[src/rtl/layer2_pool_sched_if.sv]
// Handshake bundle between the layer-2 pool scheduler and the feature buffer,
// window packer, pool array and pool output buffer.
interface layer2_pool_sched_if #(
    parameter int ADDR_W = 8
);
    logic              start;
    logic              busy;
    logic              done;
    logic              rd_en;
    logic [ADDR_W-1:0] rd_addr;
    logic [1:0]        slot;
    logic              slot_vld;
    logic              pool_start;
    logic              pool_ready;
    logic              wr_en;
    logic [ADDR_W-1:0] wr_addr;
    logic              err;

    modport master (
        input  start, pool_ready,
        output busy, done, rd_en, rd_addr, slot, slot_vld,
               pool_start, wr_en, wr_addr, err
    );

    modport slave (
        output start, pool_ready,
        input  busy, done, rd_en, rd_addr, slot, slot_vld,
               pool_start, wr_en, wr_addr, err
    );
endinterface

[src/rtl/layer2_pool_sched.sv]
// Layer-2 2x2/stride-2 max-pool sequencer: reads each window, kicks the pool array,
// writes the pooled pixel. Optional WAIT_RDY timeout under `POOL_SCHED_TIMEOUT_EN.
module layer2_pool_sched #(
    parameter int IMG_W  = 8,
    parameter int IMG_H  = 8,
    parameter int ADDR_W = 8
`ifdef POOL_SCHED_TIMEOUT_EN
    ,
    parameter int TIMEOUT_CYC = 64
`endif
) (
    input logic                 clk_in,
    input logic                 rst,
    layer2_pool_sched_if.master bus
);

    // state    | meaning
    // IDLE     | waiting for start
    // RD0..RD3 | read window pixel TL, TR, BL, BR
    // LAST     | BR pixel data returning from the buffer
    // POOL     | pool_start pulse
    // WAIT_RDY | waiting for pool_ready (or timeout)
    // WR       | write pooled pixel, advance window
    // FIN      | raise done, drop busy
    typedef enum logic [3:0] {
        IDLE, RD0, RD1, RD2, RD3, LAST, POOL, WAIT_RDY, WR, FIN
    } state_t;

    localparam logic [ADDR_W-1:0] W_A   = ADDR_W'(IMG_W);
    localparam logic [ADDR_W-1:0] WIN_C = ADDR_W'(IMG_W / 2);
    localparam logic [ADDR_W-1:0] WIN_R = ADDR_W'(IMG_H / 2);
    localparam logic [ADDR_W-1:0] ONE   = ADDR_W'(1);

    state_t            state;
    state_t            next_state;
    logic [ADDR_W-1:0] win_row;
    logic [ADDR_W-1:0] win_col;
    logic [ADDR_W-1:0] out_idx;
    logic              slot_vld_q;
    logic [1:0]        slot_q;
    logic              busy_q;
    logic              done_q;

    logic              rd_en;
    logic [1:0]        rd_k;
    logic              pool_start;
    logic              wr_en;
    logic              col_more;
    logic              row_more;
    logic [ADDR_W-1:0] pix_row;
    logic [ADDR_W-1:0] pix_col;
    logic              start_acc;
    logic              tmo_hit;

    assign col_more  = (win_col + ONE) < WIN_C;
    assign row_more  = (win_row + ONE) < WIN_R;
    assign start_acc = (state == IDLE) && bus.start;

`ifdef POOL_SCHED_TIMEOUT_EN
    localparam int TMO_W = (TIMEOUT_CYC > 1) ? $clog2(TIMEOUT_CYC) : 1;

    logic [TMO_W-1:0] tmo_cnt;
    logic             err_q;

    // Down-counter loaded in POOL; reaching zero in WAIT_RDY without ready aborts the map.
    always_ff @(posedge clk_in or posedge rst) begin
        if (rst) begin
            tmo_cnt <= '0;
            err_q   <= 1'b0;
        end else begin
            if (state == POOL) begin
                tmo_cnt <= TMO_W'(TIMEOUT_CYC - 1);
            end else if (state == WAIT_RDY && tmo_cnt != '0) begin
                tmo_cnt <= tmo_cnt - TMO_W'(1);
            end
            if (state == WAIT_RDY && !bus.pool_ready && tmo_cnt == '0) begin
                err_q <= 1'b1;
            end
        end
    end

    assign tmo_hit = (tmo_cnt == '0);
    assign bus.err = err_q;
`else
    assign tmo_hit = 1'b0;
    assign bus.err = 1'b0;
`endif

    always_ff @(posedge clk_in or posedge rst) begin
        if (rst) begin
            state <= IDLE;
        end else begin
            state <= next_state;
        end
    end

    always_comb begin
        next_state = state;
        rd_en      = 1'b0;
        rd_k       = 2'd0;
        pool_start = 1'b0;
        wr_en      = 1'b0;
        case (state)
            IDLE: begin
                if (bus.start) next_state = RD0;
            end
            RD0: begin
                rd_en      = 1'b1;
                rd_k       = 2'd0;
                next_state = RD1;
            end
            RD1: begin
                rd_en      = 1'b1;
                rd_k       = 2'd1;
                next_state = RD2;
            end
            RD2: begin
                rd_en      = 1'b1;
                rd_k       = 2'd2;
                next_state = RD3;
            end
            RD3: begin
                rd_en      = 1'b1;
                rd_k       = 2'd3;
                next_state = LAST;
            end
            LAST: begin
                next_state = POOL;
            end
            POOL: begin
                pool_start = 1'b1;
                next_state = WAIT_RDY;
            end
            WAIT_RDY: begin
                if (bus.pool_ready) begin
                    next_state = WR;
                end else if (tmo_hit) begin
                    next_state = FIN;
                end
            end
            WR: begin
                wr_en = 1'b1;
                if (col_more || row_more) begin
                    next_state = RD0;
                end else begin
                    next_state = FIN;
                end
            end
            FIN: begin
                next_state = IDLE;
            end
            default: begin
                next_state = IDLE;
            end
        endcase
    end

    // Window position advances on the write; it is only re-zeroed by the next start.
    always_ff @(posedge clk_in or posedge rst) begin
        if (rst) begin
            win_row <= '0;
            win_col <= '0;
            out_idx <= '0;
        end else if (start_acc) begin
            win_row <= '0;
            win_col <= '0;
            out_idx <= '0;
        end else if (state == WR) begin
            out_idx <= out_idx + ONE;
            if (col_more) begin
                win_col <= win_col + ONE;
            end else begin
                win_col <= '0;
                win_row <= win_row + ONE;
            end
        end
    end

    always_ff @(posedge clk_in or posedge rst) begin
        if (rst) begin
            slot_vld_q <= 1'b0;
            slot_q     <= 2'd0;
            busy_q     <= 1'b0;
            done_q     <= 1'b0;
        end else begin
            slot_vld_q <= rd_en;
            slot_q     <= rd_k;
            done_q     <= (state == FIN);
            if (start_acc) begin
                busy_q <= 1'b1;
            end else if (state == FIN) begin
                busy_q <= 1'b0;
            end
        end
    end

    assign pix_row = (win_row << 1) + ADDR_W'(rd_k[1]);
    assign pix_col = (win_col << 1) + ADDR_W'(rd_k[0]);

    assign bus.busy       = busy_q;
    assign bus.done       = done_q;
    assign bus.rd_en      = rd_en;
    assign bus.rd_addr    = rd_en ? (pix_row * W_A + pix_col) : '0;
    assign bus.slot       = slot_q;
    assign bus.slot_vld   = slot_vld_q;
    assign bus.pool_start = pool_start;
    assign bus.wr_en      = wr_en;
    assign bus.wr_addr    = wr_en ? out_idx : '0;

endmodule
[src/flat_wrapper.sv]
// flat-port wrapper written by rule: the top's interface ports become plain ports
module layer2_pool_sched_flat 
#(
    parameter int IMG_W  = 8,
    parameter int IMG_H  = 8,
    parameter int ADDR_W = 8

)
  (clk_in, rst, bus_start, bus_pool_ready, bus_busy, bus_done, bus_rd_en, bus_rd_addr, bus_slot, bus_slot_vld, bus_pool_start, bus_wr_en, bus_wr_addr, bus_err);
  layer2_pool_sched_if #(.ADDR_W(ADDR_W)) bus_i ();
  input logic clk_in;
  input logic rst;
  input wire logic [$bits(bus_i.start)-1:0] bus_start;
  input wire logic [$bits(bus_i.pool_ready)-1:0] bus_pool_ready;
  output wire logic [$bits(bus_i.busy)-1:0] bus_busy;
  output wire logic [$bits(bus_i.done)-1:0] bus_done;
  output wire logic [$bits(bus_i.rd_en)-1:0] bus_rd_en;
  output wire logic [$bits(bus_i.rd_addr)-1:0] bus_rd_addr;
  output wire logic [$bits(bus_i.slot)-1:0] bus_slot;
  output wire logic [$bits(bus_i.slot_vld)-1:0] bus_slot_vld;
  output wire logic [$bits(bus_i.pool_start)-1:0] bus_pool_start;
  output wire logic [$bits(bus_i.wr_en)-1:0] bus_wr_en;
  output wire logic [$bits(bus_i.wr_addr)-1:0] bus_wr_addr;
  output wire logic [$bits(bus_i.err)-1:0] bus_err;
  assign bus_i.start = bus_start;
  assign bus_i.pool_ready = bus_pool_ready;
  assign bus_busy = bus_i.busy;
  assign bus_done = bus_i.done;
  assign bus_rd_en = bus_i.rd_en;
  assign bus_rd_addr = bus_i.rd_addr;
  assign bus_slot = bus_i.slot;
  assign bus_slot_vld = bus_i.slot_vld;
  assign bus_pool_start = bus_i.pool_start;
  assign bus_wr_en = bus_i.wr_en;
  assign bus_wr_addr = bus_i.wr_addr;
  assign bus_err = bus_i.err;
  layer2_pool_sched #(.IMG_W(IMG_W), .IMG_H(IMG_H), .ADDR_W(ADDR_W)) u_core (.clk_in(clk_in), .rst(rst), .bus(bus_i));
endmodule
[config.mk]
export PLATFORM = ihp-sg13g2
export DESIGN_NAME = layer2_pool_sched_flat
export DESIGN_NICKNAME = d
export VERILOG_FILES = /design/src/rtl/layer2_pool_sched_if.sv /design/src/rtl/layer2_pool_sched.sv /design/src/flat_wrapper.sv
export SDC_FILE = /design/constraint.sdc
export NUM_CORES = 1
export LEC_CHECK = 0
export ABC_AREA = 0
export BUFFER_PORTS_ARGS = -buffer_cell sg13g2_buf_4
export CORE_MARGIN = 22
export CORE_UTILIZATION = 55
export CTS_CLUSTER_DIAMETER = 100
export DETAILED_ROUTE_END_ITERATION = 8
export PLACE_DENSITY = 0.8
export SYNTH_ARGS = -nofsm -noshare
export SYNTH_HDL_FRONTEND = slang
export SYNTH_SLANG_ARGS = --single-unit
[constraint.sdc]
create_clock -name clk_in -period 3 [get_ports clk_in]
set_input_delay 0.45 -clock clk_in [delete_from_list [all_inputs] [get_ports clk_in]]
set_output_delay 0.45 -clock clk_in [all_outputs]
set_load 0.02 [all_outputs]
[ihp-sg13g2_excerpts/config.mk]
# Some lines of ihp-sg13g2/config.mk
# A value set with ?= is a default, which the design's own settings replace.
export DONT_USE_CELLS += \
sg13g2_lgcp_1 \
sg13g2_sighold \
sg13g2_slgcp_1 \
sg13g2_dfrbp_2
export IO_PLACER_V ?= Metal2
export IO_PLACER_H ?= Metal3
export CORE_MARGIN ?= 17.5
export PLACE_DENSITY ?= 0.65
export MIN_ROUTING_LAYER    ?= Metal2
export MAX_ROUTING_LAYER    ?= Metal5
[ihp-sg13g2_excerpts/tech.lef]
# Some lines of ihp-sg13g2/lef/sg13g2_tech.lef
LAYER Metal1
  TYPE ROUTING ;
  DIRECTION HORIZONTAL ;
  PITCH 0.42 ;
  WIDTH 0.16 ;
END Metal1
LAYER Metal2
  TYPE ROUTING ;
  DIRECTION VERTICAL ;
  PITCH 0.48 ;
  WIDTH 0.20 ;
END Metal2
LAYER Metal3
  TYPE ROUTING ;
  DIRECTION HORIZONTAL ;
  PITCH 0.42 ;
  WIDTH 0.20 ;
END Metal3
LAYER Metal4
  TYPE ROUTING ;
  DIRECTION VERTICAL ;
  PITCH 0.48 ;
  WIDTH 0.20 ;
END Metal4
LAYER Metal5
  TYPE ROUTING ;
  DIRECTION HORIZONTAL ;
  PITCH 0.42 ;
  WIDTH 0.20 ;
END Metal5
# Some lines of ihp-sg13g2/lef/sg13g2_stdcell.lef
SITE CoreSite
  CLASS CORE ;
  SIZE 0.48 BY 3.78 ;
END CoreSite
[ihp-sg13g2_excerpts/setRC.tcl]
# Some lines of ihp-sg13g2/setRC.tcl
# Resistance in kohm and capacitance in pF, per um of wire. Final timing uses extracted values instead.
set_layer_rc -layer Metal2 -resistance 2.53519E-03 -capacitance 1.69121E-04
set_layer_rc -layer Metal3 -resistance 1.54329E-03 -capacitance 1.82832E-04
set_layer_rc -layer Metal4 -resistance 6.31424E-04 -capacitance 1.66454E-04
set_layer_rc -layer Metal5 -resistance 6.84051E-04 -capacitance 8.57431E-05
set_wire_rc -signal -resistance 2.07259E-03 -capacitance 1.73072E-04
set_wire_rc -clock -resistance 2.48603E-03 -capacitance 1.44812E-04
[ihp-sg13g2_excerpts/cells.lib]
/* Parts of the Liberty data used for synthesis and timing (excerpt, values as in the source). It
   holds, for a selection of cell families, the type with the most instances after synthesis of run
   1. Some cells of the worst setup path after synthesis of run 1 are included. Some of that path's
   arcs have their delay table, with only the index points near the path's slews and loads. Of an
   arc's conditions, only those that set its delay on the path are kept. Other cells, attributes and
   tables are omitted. */
/* ihp-sg13g2/lib/sg13g2_stdcell_typ_1p20V_25C.lib */
library (sg13g2_stdcell_typ_1p20V_25C) {
  delay_model : table_lookup;
  capacitive_load_unit (1,pf);
  leakage_power_unit : "1pW";
  time_unit : "1ns";
  voltage_unit : "1V";
  nom_temperature : 25;
  nom_voltage : 1.2;
  operating_conditions (sg13g2_stdcell_typ_1p20V_25C) {
    process : 1;
    temperature : 25;
    voltage : 1.2;
  }
  lu_table_template (TIMING_DELAY_7x7ds1) {
    variable_1 : input_net_transition;
    variable_2 : total_output_net_capacitance;
  }
  cell (sg13g2_and2_1) {
    area : 9.072;
    cell_leakage_power : 137.61;
    pin (X) {
      direction : "output";
      function : "(A*B)";
      timing () {
        related_pin : "B";
        timing_sense : positive_unate;
        timing_type : combinational;
        cell_rise (TIMING_DELAY_7x7ds1) {
          index_1 ("0.0966, 0.174, 0.3294");
          index_2 ("0.001, 0.0234");
          values ( \
            "0.101782, 0.171414", \
            "0.12286, 0.19369", \
            "0.153264, 0.226618" \
          );
        }
      }
    }
    pin (A) {
      direction : "input";
      capacitance : 0.00254256;
    }
    pin (B) {
      direction : "input";
      capacitance : 0.00253612;
    }
  }
  cell (sg13g2_buf_16) {
    area : 45.36;
    pin (X) {
      direction : "output";
      function : "A";
      timing () {
        related_pin : "A";
        timing_sense : positive_unate;
        timing_type : combinational;
        cell_fall (TIMING_DELAY_7x7ds1) {
          index_1 ("0.0186, 0.0966, 0.174");
          index_2 ("0.001, 0.3744");
          values ( \
            "0.0631229, 0.12956", \
            "0.100157, 0.167888", \
            "0.124746, 0.194519" \
          );
        }
      }
    }
    pin (A) {
      direction : "input";
      capacitance : 0.0170499;
    }
  }
  cell (sg13g2_dfrbpq_1) {
    area : 48.9888;
    cell_leakage_power : 510.516;
    pin (Q) {
      direction : "output";
      function : "IQ";
      timing () {
        related_pin : "CLK";
        timing_sense : non_unate;
        timing_type : rising_edge;
        cell_fall (TIMING_DELAY_7x7ds1) {
          index_1 ("0.0186, 0.0966");
          index_2 ("0.001, 0.0234");
          values ( \
            "0.154285, 0.209118", \
            "0.191894, 0.246853" \
          );
        }
      }
    }
    pin (CLK) {
      direction : "input";
      capacitance : 0.00276968;
    }
    pin (D) {
      direction : "input";
      capacitance : 0.00141962;
    }
    pin (RESET_B) {
      direction : "input";
      capacitance : 0.00508666;
    }
    ff (IQ,IQN) {
      clear : "RESET_B'";
      clocked_on : "CLK";
      next_state : "D";
    }
  }
  cell (sg13g2_nand3_1) {
    area : 9.072;
    cell_leakage_power : 87.1848;
    pin (Y) {
      direction : "output";
      function : "!(A*B*C)";
    }
    pin (A) {
      direction : "input";
      capacitance : 0.00287977;
    }
    pin (B) {
      direction : "input";
      capacitance : 0.00300949;
    }
    pin (C) {
      direction : "input";
      capacitance : 0.00297917;
    }
  }
  cell (sg13g2_nor2_1) {
    area : 7.2576;
    cell_leakage_power : 82.9235;
    pin (Y) {
      direction : "output";
      function : "!(A+B)";
    }
    pin (A) {
      direction : "input";
      capacitance : 0.00304068;
    }
    pin (B) {
      direction : "input";
      capacitance : 0.00291906;
    }
  }
  cell (sg13g2_nor2_2) {
    area : 10.8864;
    pin (Y) {
      direction : "output";
      function : "!(A+B)";
      timing () {
        related_pin : "B";
        timing_sense : negative_unate;
        timing_type : combinational;
        cell_rise (TIMING_DELAY_7x7ds1) {
          index_1 ("0.0186, 0.0966");
          index_2 ("0.0234, 0.039");
          values ( \
            "0.0993172, 0.144975", \
            "0.133242, 0.179925" \
          );
        }
      }
    }
    pin (A) {
      direction : "input";
      capacitance : 0.00580332;
    }
    pin (B) {
      direction : "input";
      capacitance : 0.00560432;
    }
  }
  cell (sg13g2_or2_1) {
    area : 9.072;
    pin (X) {
      direction : "output";
      function : "(A+B)";
      timing () {
        related_pin : "B";
        timing_sense : positive_unate;
        timing_type : combinational;
        cell_fall (TIMING_DELAY_7x7ds1) {
          index_1 ("0.0186, 0.0966");
          index_2 ("0.001, 0.0234");
          values ( \
            "0.0860163, 0.150795", \
            "0.117977, 0.183621" \
          );
        }
      }
    }
    pin (A) {
      direction : "input";
      capacitance : 0.00246875;
    }
    pin (B) {
      direction : "input";
      capacitance : 0.00229712;
    }
  }
  cell (sg13g2_xnor2_1) {
    area : 14.5152;
    pin (Y) {
      direction : "output";
      function : "!(A^B)";
      timing () {
        related_pin : "B";
        timing_sense : positive_unate;
        timing_type : combinational;
        when : "A";
        cell_fall (TIMING_DELAY_7x7ds1) {
          index_1 ("0.0186, 0.0966");
          index_2 ("0.001, 0.0234");
          values ( \
            "0.0719399, 0.16319", \
            "0.103958, 0.197621" \
          );
        }
      }
    }
    pin (A) {
      direction : "input";
      capacitance : 0.00562179;
    }
    pin (B) {
      direction : "input";
      capacitance : 0.00508831;
    }
  }
}
# ---- Word level (Yosys, flattened, before mapping)
# Index checks and enable logic that the tools add are counted.
dict set report op_classes {
  n_addsub 6
  bitwise_logic 0
  div_mod_pow 0
  eq_ne 12
  mux 20
  n_mul 0
  n_lt_le_gt_ge 2
  n_shift 0
  n_reduce_logical 8
}
# cell count
set op_table {}
lappend op_table {{$mux 8} 10}
lappend op_table {{$pmux 4 s9} 1}
lappend op_table {{$add 8x1->8 const B} 3}
lappend op_table {{$eq 4x3->1 const B} 4}
lappend op_table {{$lt 8x3->1 const B} 2}
lappend op_table {{$mux 4} 3}
lappend op_table {{$add 8x1->8} 1}
lappend op_table {{$add 8x8->8} 1}
lappend op_table {{$eq 4x2->1 const B} 2}
lappend op_table {{$eq 4x4->1 const B} 2}
lappend op_table {{$ne 2x2->1 const B} 3}
lappend op_table {{$pmux 2 s3} 1}
lappend op_table {{$add 5x1->5} 1}
lappend op_table {{$mux 1} 5}
lappend op_table {{$eq 4x1->1 const B} 1}
lappend op_table {{$logic_not 4->1} 1}
lappend op_table {{$reduce_and 2->1} 2}
lappend op_table {{$reduce_bool 2->1} 2}
lappend op_table {{$reduce_or 4->1} 1}
lappend op_table {{$logic_and 1x1->1} 1}
lappend op_table {{$logic_or 1x1->1} 1}
dict set report word_totals {
  output_inout_bits 25
  rom_bits 0
  inputBits 4
  n_memories 0
  regBits 33
  latch_bits 0
  word_cells 56
  ram_bits 0
}

# ---- Longest topological paths before layout
# Gate-level depths: netlist of run 1.
dict set report logic_depth {
  word_depth 5
  mapped_depth 6
  ltp_nobuf 4
}

# ---- Worst setup path after synthesis of run 1
# No wires, ideal clock.
dict set report synth_path {
  kind {register -> output}
  startpoint {reg u_core.state[0]}
  endpoint {out bus_rd_addr[1]}
  required_ns 2.550
  path_stages_with_launch 7
  arrival_ns 0.906
  slack_ns 1.644
  path_buffers 2
  path_cell_list {dfrbpq_1 > buf_16 > or2_1 > buf_2 > xnor2_1 > nor2_2 > and2_1}
}
dict set report synth_via {
  elab_cells_between_ends 10
  cone_classes {2 x add/sub; 4 x eq/ne; 3 x mux; 1 x reduce/logical}
}
# element line
set synth_lines {}
lappend synth_lines {{start, declared} layer2_pool_sched.sv:34} ;# state_t state;
lappend synth_lines {{start signal, assigned} layer2_pool_sched.sv:93} ;# state <= next_state;
lappend synth_lines {{$eq 4x1->1, or another cell as far along} layer2_pool_sched.sv:103} ;# case (state)
lappend synth_lines {{$reduce_or 4->1 (no line) *} --}
lappend synth_lines {{$mux 1 *} layer2_pool_sched.sv:103}
lappend synth_lines {{named net bus_rd_en} flat_wrapper.sv:17} ;# output wire logic [$bits(bus_i.rd_en)-1:0] bus_rd_en;
lappend synth_lines {{$mux 8 *} layer2_pool_sched.sv:203} ;# assign bus.rd_addr = rd_en ? (pix_row * W_A + pix_col) : '0;
lappend synth_lines {{end, declared} flat_wrapper.sv:18} ;# output wire logic [$bits(bus_i.rd_addr)-1:0] bus_rd_addr;
# Mark *: on every way through the listed nets, which the timed path passes. The rest lies on a longest branch.

# ---- Worst setup path after layout of run 1
dict set report layout_path {
  startpoint {reg u_core.state[3]}
  endpoint {out bus_wr_addr[5]}
}
dict set report layout_via {
  elab_chain_cells 3
}
# element line
set layout_rtl {}
lappend layout_rtl {{$eq 4x4->1} layer2_pool_sched.sv:103}
lappend layout_rtl {{$mux 1} layer2_pool_sched.sv:103}
lappend layout_rtl {{$mux 8} layer2_pool_sched.sv:208} ;# assign bus.wr_addr = wr_en ? out_idx : '0;
lappend layout_rtl {{end, declared} flat_wrapper.sv:23} ;# output wire logic [$bits(bus_i.wr_addr)-1:0] bus_wr_addr;
# No other way between the ends.

# ---- Cells and area after synthesis of run 1, for the excerpt's cell types
# lib_cell count area_um2
set synth_cells_by_type {}
lappend synth_cells_by_type {dfrbpq_1 27 1322.7}
lappend synth_cells_by_type {nor2_1 16 116.1}
lappend synth_cells_by_type {and2_1 13 117.9}
lappend synth_cells_by_type {nand3_1 12 108.9}
lappend synth_cells_by_type {xnor2_1 6 87.1}
lappend synth_cells_by_type {nor2_2 3 32.7}
lappend synth_cells_by_type {or2_1 3 27.2}
lappend synth_cells_by_type {buf_16 1 45.4}
lappend synth_cells_by_type {{types not in the excerpt (23)} 85 925.3}
lappend synth_cells_by_type {{all cells} 166 2783.3}

# ---- Cell delays on the worst setup path before layout of run 1
# No wires, ideal clock.
dict set report synth_path_start {
  kind {register -> output}
  launch_clock_arrival_ns 0.0000
}
# lib_cell pins edges input_slew_ns fanout load_cap_pF arc_delay_ns out_arrival_ns
set synth_arcs {}
lappend synth_arcs {dfrbpq_1 {CLK -> Q} {rise -> fall} 0.0000 1 0.0168 0.1839 0.1839}
lappend synth_arcs {buf_16 {A -> X} {fall -> fall} 0.0597 9 0.0276 0.0874 0.2713}
lappend synth_arcs {or2_1 {B -> X} {fall -> fall} 0.0225 1 0.0026 0.0922 0.3635}
lappend synth_arcs {buf_2 {A -> X} {fall -> fall} 0.0269 6 0.0230 0.0946 0.4580}
lappend synth_arcs {xnor2_1 {B -> Y} {fall -> fall} 0.0478 2 0.0083 0.1139 0.5719}
lappend synth_arcs {nor2_2 {B -> Y} {fall -> rise} 0.0722 7 0.0344 0.1552 0.7271}
lappend synth_arcs {and2_1 {B -> X} {rise -> rise} 0.1604 1 0.0200 0.1790 0.9062}
dict set report synth_path_end {
  arrival_ns 0.9062
  required_ns 2.5500
  slack_ns 1.6438
}

==> results of run 1 <==
[routing by layer]
metal	track usage	vias to the layer above
Metal4	0.00376	0
Metal1	-	656
Metal5	0	-
Metal2	0.144	597
Metal3	0.0839	38
[final cells by class]
cell class	count	area [um2]
fill	235	1650
sequential	27	1320
tie	1	7.26
inverter	8	43.5
clock buffer	5	72.6
timing repair buffer	38	472
multi-input combinational	120	1260
clock inverter	1	5.44
[sequential cells by signal, summed over array words and instances, names as in the netlist]
signal and cells:
u_core.win_row 8, u_core.bus.slot_vld 1, u_core.out_idx 8, u_core.bus.slot 2, u_core.win_col 2, u_core.bus.busy 1, u_core.bus.done 1, u_core.state 4
[critical path, stage by stage (launching register included)]
cell      delay [ns]
dfrbpq_1        0.26
nand2b_1        0.18
nor2_2          0.12
buf_1           0.18
and2_1          0.13
buf_4           0.10
[worst paths after layout]
| kind | slack [ns] | start | end | depth (start not counted) |
|---|---|---|---|---|
| max reg2reg | 1.64 | u_core.state[2] | u_core.win_row[4] | 5 |
| min | 0.31 | u_core.bus.busy | u_core.bus.busy | 2 |
| min reg2reg | 0.31 | u_core.bus.busy | u_core.bus.busy | 2 |
| max in group asynchronous | 1.99 | rst | u_core.bus.slot[1] | 4 |
| min in group asynchronous | 0.56 | rst | u_core.win_row[3] | 2 |
| max | 1.38 | u_core.state[3] | bus_wr_addr[5] | 5 |
[cells by family after synthesis]
logic type                Yosys count
and+or+nand+nor                    83
DFF                                27
AOI/OAI and AO/OA                  20
buffers and inverters              18
xor gates and xnor gates           11
muxes                               6
other                               1
[metrics by stage]
stage                     setup slack, ns   util
after floorplan                      1.64      -
after global routing                 1.26  0.658
after global placement               1.64  0.642
after detailed placement             1.60  0.642
final                                1.38  0.658
after CTS                            1.38  0.658
[synth_stat cells, types with 2 or more instances]
cell type	number	area share
nand4_1	7	0.027
nand3_1	12	0.039
nor3_1	12	0.039
nor2_1	16	0.042
or2_1	3	0.0098
a21oi_1	6	0.020
buf_1	3	0.0078
o21ai_1	6	0.020
and3_1	3	0.014
inv_1	8	0.016
dfrbpq_1	27	0.48
nor4_1	3	0.012
mux2_1	6	0.039
buf_4	3	0.016
nor2_2	3	0.012
buf_2	2	0.0065
nand3b_1	2	0.0091
nor2b_1	2	0.0065
and2_1	13	0.042
xnor2_1	6	0.031
a21o_1	7	0.032
and4_1	2	0.010
xor2_1	5	0.026
nand2_1	2	0.0052
[placed cells by master, fill, tap and decap left out, types with 7 or more instances in the layout]
master     n
and2_1    13
buf_1     11
buf_4     32
nand4_1    7
nor3_1    12
nand3_1   12
dfrbpq_1  27
inv_1      9
a21o_1     7
nor2_1    16
[power by group through the flow]
stage          sequential, mW  combinational [mW]  clock, mW
2_1_floorplan           0.717               0.288          0
3_3_place_gp            0.724               0.399          0
3_5_place_dp            0.726               0.411          0
4_1_cts                 0.720               0.413      0.141
5_1_grt                 0.732               0.449      0.154
6_report                0.721               0.409      0.139
==> results.json, run 1 <==
{
  "hold_viol": 0,
  "p_seq_frac": 0.568,
  "min_period_over_period": 0.539,
  "grt_max_degree": 9,
  "ir_drop_v": 0.00286,
  "power.leakage_nw": 123,
  "tapCellCount": 0,
  "clock.fmax_mhz": 619,
  "setup_tns_ns": 0,
  "power_mw": 1.27,
  "seq_area_frac_synth": 0.475,
  "hpwlAfterDp_mm": 3.95,
  "postCtsResizedCells": 0,
  "rsz0062_at_grt": "false",
  "layout-drive-gt1-share": 0.180,
  "pwr-share-comb": 0.322,
  "vias": 1291,
  "whs_ns": 0.308,
  "num-nets-final": 205,
  "core_area_um2": 4830,
  "synth_warnings": 1,
  "synthSimpleGateAreaFrac": 0.280,
  "place_area_um2": 3100,
  "dr.pass1.iters": 4,
  "io_buffers": 27,
  "cts_made_buffers": 5,
  "drv_slew": 0,
  "grt_use_total": 0.0558,
  "antenna_left": 0,
  "grt_pass1_vias": 1297,
  "wl_metal2_mm": 2.58,
  "worst-path-max-fanout": 8,
  "routabilityCongestion": 0.492,
  "cts.clk_slew.worst_paths_ns": 0.05,
  "finalNonFillerCells": 200,
  "rows": 18,
  "drv_fanout": 0,
  "p_clk_frac": 0.110,
  "power.density_nw_per_um2": 399,
  "grt_overflow_total": 0,
  "status": "completed",
  "ctsLongestPathBuffers": 2,
  "metal4WireLength_um": 220,
  "synthCells": 166,
  "cts_setup_buffers": 0,
  "synthToLayoutAreaGrowth_pct": 14.3,
  "synth_xor_area_frac": 0.0574,
  "slew_headroom": 0.857,
  "power_switching_mw": 0.377,
  "synth_comb_area_leader": "simple AND/OR/NAND/NOR gates",
  "avgSynthCellArea_um2": 16.8,
  "synth_compound_area_frac": 0.0750,
  "cts_tree": "built",
  "vias_per_cell": 6.46,
  "yosys-mux-area-fraction": 0.0391,
  "wl_metal3_mm": 2.16,
  "routed.top_layer": "Metal4",
  "dieArea_um2": 13300,
  "synthFlopType": "dfrbpq_1",
  "synthesis.area_um2": 2780,
  "cp.arrival_ns": 1.17,
  "cp-start-kind": "flip-flop",
  "maxCapViolCount": 0,
  "clk_latency_ns": 0.19,
  "die_h_um": 115,
  "crit_type": "reg2out",
  "wirelength_mm": 4.97,
  "grt_pass1_wl_mm": 8.01,
  "p_int_mw": 0.892,
  "post-place-cells": 194,
  "required_ns": 2.55,
  "endpoint_kind": "output pin",
  "hp-class": "reg2reg",
  "cts-htree-levels": 2,
  "setup_viol": 0,
  "switching_share": 0.297,
  "syn-num-nets": 170,
  "clock_skew_ns": 0.00427,
  "ios": 29,
  "wl_per_cell_um": 24.8,
  "final_area_um2": 3180,
  "synth_seq_cells": 27,
  "die_width_um": 115,
  "drc": 0,
  "cts_root_buf": "buf_4",
  "first_iter_violations": 113,
  "antenna_found_initial": 0,
  "worstMarginPinSlew_ns": 0.359,
  "synth_cell_types": 31,
  "cts_hold_buf": 0,
  "cts.sinks": 27,
  "finalCriticalPeriod_ns": 1.62,
  "start_util": 0.576,
  "num_antenna_cells": 0
}
Note: power is estimated with default switching activity, not from simulation.
==> run 2, diff against run 1 <==
- CORE_UTILIZATION: 55 -> 50
- PLACE_DENSITY: 0.8 -> 0.76
- clock period: 3 -> 1.4 ns (I/O delays scaled with it)
==> results.json, run 2 (synthesis results as in run 1) <==
{
  "ios": 29,
  "core_area_um2": 5340,
  "metal4_usage": 0.00136,
  "worstMarginPinSlew_ns": 0.330,
  "die_h_um": 119,
  "drv_fanout": 0,
  "power.leakage_nw": 149,
  "first_iter_violations": 109,
  "antenna_found_initial": 0,
  "num_antenna_cells": 0,
  "start_util": 0.521,
  "grt_max_degree": 9,
  "clock_skew_ns": 0.00764,
  "cts_tree": "built",
  "rows": 19,
  "cts.clk_slew.worst_paths_ns": 0.05,
  "slew_headroom": 0.868,
  "drc": 0,
  "required_ns": 1.19,
  "drv_slew": 0,
  "final_area_um2": 3230,
  "final_common_cell": "buf_4",
  "die_width_um": 119,
  "grt_pass1_vias": 1285,
  "dr.pass1.iters": 4,
  "p_clk_frac": 0.106,
  "setup_viol": 0,
  "vias_per_cell": 6.16,
  "p_seq_frac": 0.565,
  "wl_per_cell_um": 24.6,
  "hpwlAfterDp_mm": 3.85,
  "tapCellCount": 0,
  "num-fill-cells": 288,
  "mostFrequentLayoutCells": "32 x buf_4, 25 x dfrbpq_1, 16 x nor2_1, 14 x buf_1, 13 x and2_1",
  "status": "completed",
  "reg_top3": "u_core.out_idx (8), u_core.win_row (8), u_core.state (4)",
  "antenna_left": 0,
  "routabilityCongestion": 0.477,
  "min_period_over_period": 0.920,
  "endpoint_kind": "output pin",
  "p_int_mw": 1.95,
  "hp-class": "in2reg",
  "finalCriticalPeriod_ns": 1.29,
  "cts_made_buffers": 5,
  "pwr-share-comb": 0.328,
  "power_switching_mw": 0.815,
  "synthToLayoutAreaGrowth_pct": 16.1,
  "vias": 1262,
  "setup_tns_ns": 0,
  "num-nets-final": 210,
  "cp-start-kind": "flip-flop",
  "grt_pass1_wl_mm": 8.16,
  "grt_use_metal3": 0.0759,
  "crit_type": "reg2out",
  "maxCapViolCount": 0,
  "wirelength_mm": 5.03,
  "ctsLongestPathBuffers": 2,
  "place_area_um2": 3120,
  "ir_drop_v": 0.00497,
  "worst-path-max-fanout": 8,
  "cts.sinks": 27,
  "switching_share": 0.294,
  "grt_busiest_layer": "Metal2",
  "grt_use_total": 0.0514,
  "cts_hold_buf": 0,
  "clock.fmax_mhz": 776,
  "layout-drive-gt1-share": 0.205,
  "grt_overflow_total": 0,
  "cp.arrival_ns": 1.08,
  "cts-htree-levels": 2,
  "metal2_usage": 0.137,
  "dieArea_um2": 14100,
  "io_buffers": 27,
  "cts_root_buf": "buf_4",
  "clk_latency_ns": 0.20,
  "hold_viol": 0,
  "power.density_nw_per_um2": 856
}
[run 2: power groups by stage]
| stage | sequential, mW | clock (mW) | combinational, mW |
|---|---|---|---|
| floorplan | 1.54 | 0 | 0.617 |
| global placement | 1.56 | 0 | 0.859 |
| detailed placement | 1.57 | 0 | 0.879 |
| CTS | 1.55 | 0.306 | 0.906 |
| global route | 1.59 | 0.336 | 1.00 |
| finish | 1.56 | 0.294 | 0.908 |
[run 2: final timing paths]
path / startpoint / endpoint / slack [ns] / cells past startpoint
setup / recovery: u_core.state[2] / bus_wr_addr[1] / 0.11 / 5
hold / removal: bus_pool_ready / u_core.state[2] / 0.26 / 4
setup reg to reg: u_core.state[3] / u_core.win_row[5] / 0.13 / 4
hold reg to reg: u_core.bus.busy / u_core.bus.busy / 0.30 / 2
max in group asynchronous: rst / u_core.out_idx[7] / 0.75 / 3
min in group asynchronous: rst / u_core.out_idx[1] / 0.34 / 2
[run 2: layout make-up]
class / instances / area (um2) / share of cell area
clock buffer: 5 / 72.6 / 0.0225
multi-input combinational: 120 / 1260 / 0.391
tie: 1 / 7.26 / 0.00225
inverter: 8 / 43.5 / 0.0135
timing repair buffer: 43 / 512 / 0.158
sequential: 27 / 1330 / 0.410
clock inverter: 1 / 5.44 / 0.00168
[run 2: through the flow]
stage | total power [mW] | setup slack [ns] | instances | hold WS (ns) | utilization
5_1_grt | 2.92 | -0.0118 | 205 | 0.278 | 0.605
6_report | 2.77 | 0.111 | 205 | 0.258 | 0.605
2_1_floorplan | 2.15 | 0.284 | 166 | 0.297 | -
3_5_place_dp | 2.45 | 0.180 | 196 | 0.294 | 0.583
4_1_cts | 2.76 | 0.00451 | 203 | 0.240 | 0.600
3_3_place_gp | 2.42 | 0.224 | 196 | 0.293 | 0.583
[run 2: worst max-delay path: stages, from the launching register on]
cell and delay [ns]:
dfrbpq_2 0.23, buf_1 0.10, nand2b_2 0.15, nor2_2 0.17
and2_1 0.14, buf_4 0.10
[run 2: metal layers]
layer,routed length [um],share of wire
Metal5,0,0
Metal4,107,0.021
Metal3,2120,0.42
Metal2,2800,0.56
[run 2: timing repair]
| item | 4_1_cts | 5_1_grt |
|---|---|---|
| endpoints found under the setup margin | 3 | 13 |
| endpoints found under the hold margin | 0 | 0 |
| pin swaps | 1 | 6 |
| setup buffers | 1 | 2 |
| gates resized for setup | 0 | 4 |
==> run 3, diff against run 2 <==
- BUFFER_PORTS_ARGS: -buffer_cell sg13g2_buf_4 -> default
- CORE_UTILIZATION: 50 -> 54
- DONT_BUFFER_PORTS: default -> 1
- PLACE_DENSITY: 0.76 -> 0.75
==> results.json, run 3 (synthesis results as in run 1) <==
{
  "io_buffers": 0,
  "mostFrequentLayoutCells": "24 x dfrbpq_1, 20 x buf_1, 16 x nor2_1, 12 x nand3_1, 12 x nor3_1",
  "cts.clk_slew.worst_paths_ns": 0.05,
  "power.density_nw_per_um2": 891,
  "fin_util": 0.595,
  "clk_latency_ns": 0.20,
  "grt_use_total": 0.0517,
  "start_util": 0.572,
  "finalCriticalPeriod_ns": 1.33,
  "num_antenna_cells": 0,
  "power.leakage_nw": 136,
  "die_h_um": 116,
  "worstMarginPinSlew_ns": 0.288,
  "ctsLongestPathBuffers": 2,
  "final_common_cell": "dfrbpq_1",
  "cp.arrival_ns": 1.12,
  "reg_top3": "u_core.out_idx (8), u_core.win_row (8), u_core.state (4)",
  "min-delay-start": "bus_pool_ready",
  "worst_hold_path.endpoint": "u_core.state[2]",
  "wl_metal2_mm": 2.34,
  "num-fill-cells": 257,
  "clock.fmax_mhz": 752,
  "hp-class": "in2reg",
  "preCtsSetupSlack_ns": 0.188,
  "min_period_over_period": 0.950,
  "cts_root_buf": "buf_4",
  "grt_pass1_wl_mm": 7.68,
  "clock_skew_ns": 0.00253,
  "dieArea_um2": 13400,
  "cts.sinks": 27,
  "metal4WireLength_um": 153,
  "slew_headroom": 0.885,
  "die_width_um": 116,
  "grt_max_degree": 9,
  "routabilityCongestion": 0.521,
  "grt_overflow_total": 0,
  "setup_tns_ns": 0,
  "endpoint_kind": "output pin",
  "required_ns": 1.19,
  "reg2reg_from": "u_core.state[3]",
  "maxCapViolCount": 0,
  "hpwlAfterDp_mm": 3.69,
  "crit_type": "reg2out",
  "wl_metal3_mm": 2.40,
  "dr.pass1.iters": 4,
  "wirelength_mm": 4.89,
  "finalWorstSetupSlack_ns": 0.0695,
  "core_area_um2": 4870,
  "vias_per_cell": 6.78,
  "wl_per_cell_um": 26.7,
  "ir_drop_v": 0.00826,
  "setup_viol": 0,
  "hold_viol": 0,
  "tapCellCount": 0,
  "routed.top_layer": "Metal4",
  "vias": 1241,
  "drv_fanout": 0,
  "rows": 18,
  "drc": 0,
  "layout-drive-gt1-share": 0.104,
  "synthToLayoutAreaGrowth_pct": 4.11,
  "cp-start-kind": "flip-flop",
  "antenna_left": 0,
  "cts-htree-levels": 2,
  "r2r_end": "u_core.win_row[3]",
  "rsz0062_at_grt": "false",
  "first_iter_violations": 93,
  "reg2reg_setup_slack_ns": 0.16,
  "worst-path-max-fanout": 7,
  "grt_pass1_vias": 1198,
  "cts_made_buffers": 5,
  "drv_slew": 0,
  "power_mw": 2.58,
  "holdPathStages": 3,
  "antenna_found_initial": 0,
  "reg2reg_depth": 4,
  "status": "completed",
  "cts_tree": "built",
  "ios": 29,
  "whs_ns": 0.177,
  "num-nets-final": 188
}
## run 3: final cells by class
cell class / count / area, um2 / share of cell area
timing repair buffer: 21 / 169 / 0.0582
inverter: 8 / 43.5 / 0.0150
clock buffer: 5 / 72.6 / 0.0250
clock inverter: 1 / 5.44 / 0.00188
sequential: 27 / 1330 / 0.458
multi-input combinational: 120 / 1270 / 0.439
tie: 1 / 7.26 / 0.00250
## run 3: worst max path at each step
stage	start	endpoint	cells after the start	slack (ns)
final	u_core.state[0]	bus_rd_addr[1]	4	0.07
after global routing	u_core.state[0]	bus_rd_addr[5]	4	0.0002
after CTS	u_core.state[0]	bus_rd_addr[6]	4	-0.005
after detailed placement	u_core.state[3]	u_core.win_row[3]	4	0.19
after global placement	u_core.state[3]	u_core.win_col[0]	6	0.23
after floorplan	u_core.state[0]	bus_rd_addr[1]	6	0.28
## run 3: report_power, final
group | switching [mW] | internal [mW] | total [mW]
combinational | 0.424 | 0.274 | 0.698
clock | 0.154 | 0.134 | 0.288
sequential | 0.199 | 1.40 | 1.59
total | 0.777 | 1.80 | 2.58
## run 3: critical path: stages, from the launching register on
cell and delay (ns):
dfrbpq_2 0.21, or2_2 0.16, xnor2_1 0.14, nor2_2 0.22, and2_1 0.20
## run 3: what timing repair did
action                                 CTS  global route
resized for setup                        2             7
hold buffers                             0             0
pin swaps                                3             4
setup buffers                            1             3
setup endpoints to repair               11            11
endpoints found under the hold margin    0             0
## run 3: layer usage
metal / track usage / vias up
Metal1: - / 626
Metal3: 0.0862 / 28
Metal4: 0 / 0
Metal5: 0 / -
Metal2: 0.125 / 587
## run 3: through the flow
stage          cell area (um2)  instances
2_1_floorplan             2780        166
3_3_place_gp              2750        173
3_5_place_dp              2750        173
4_1_cts                   2860        180
5_1_grt                   2900        183
6_report                  2900        183
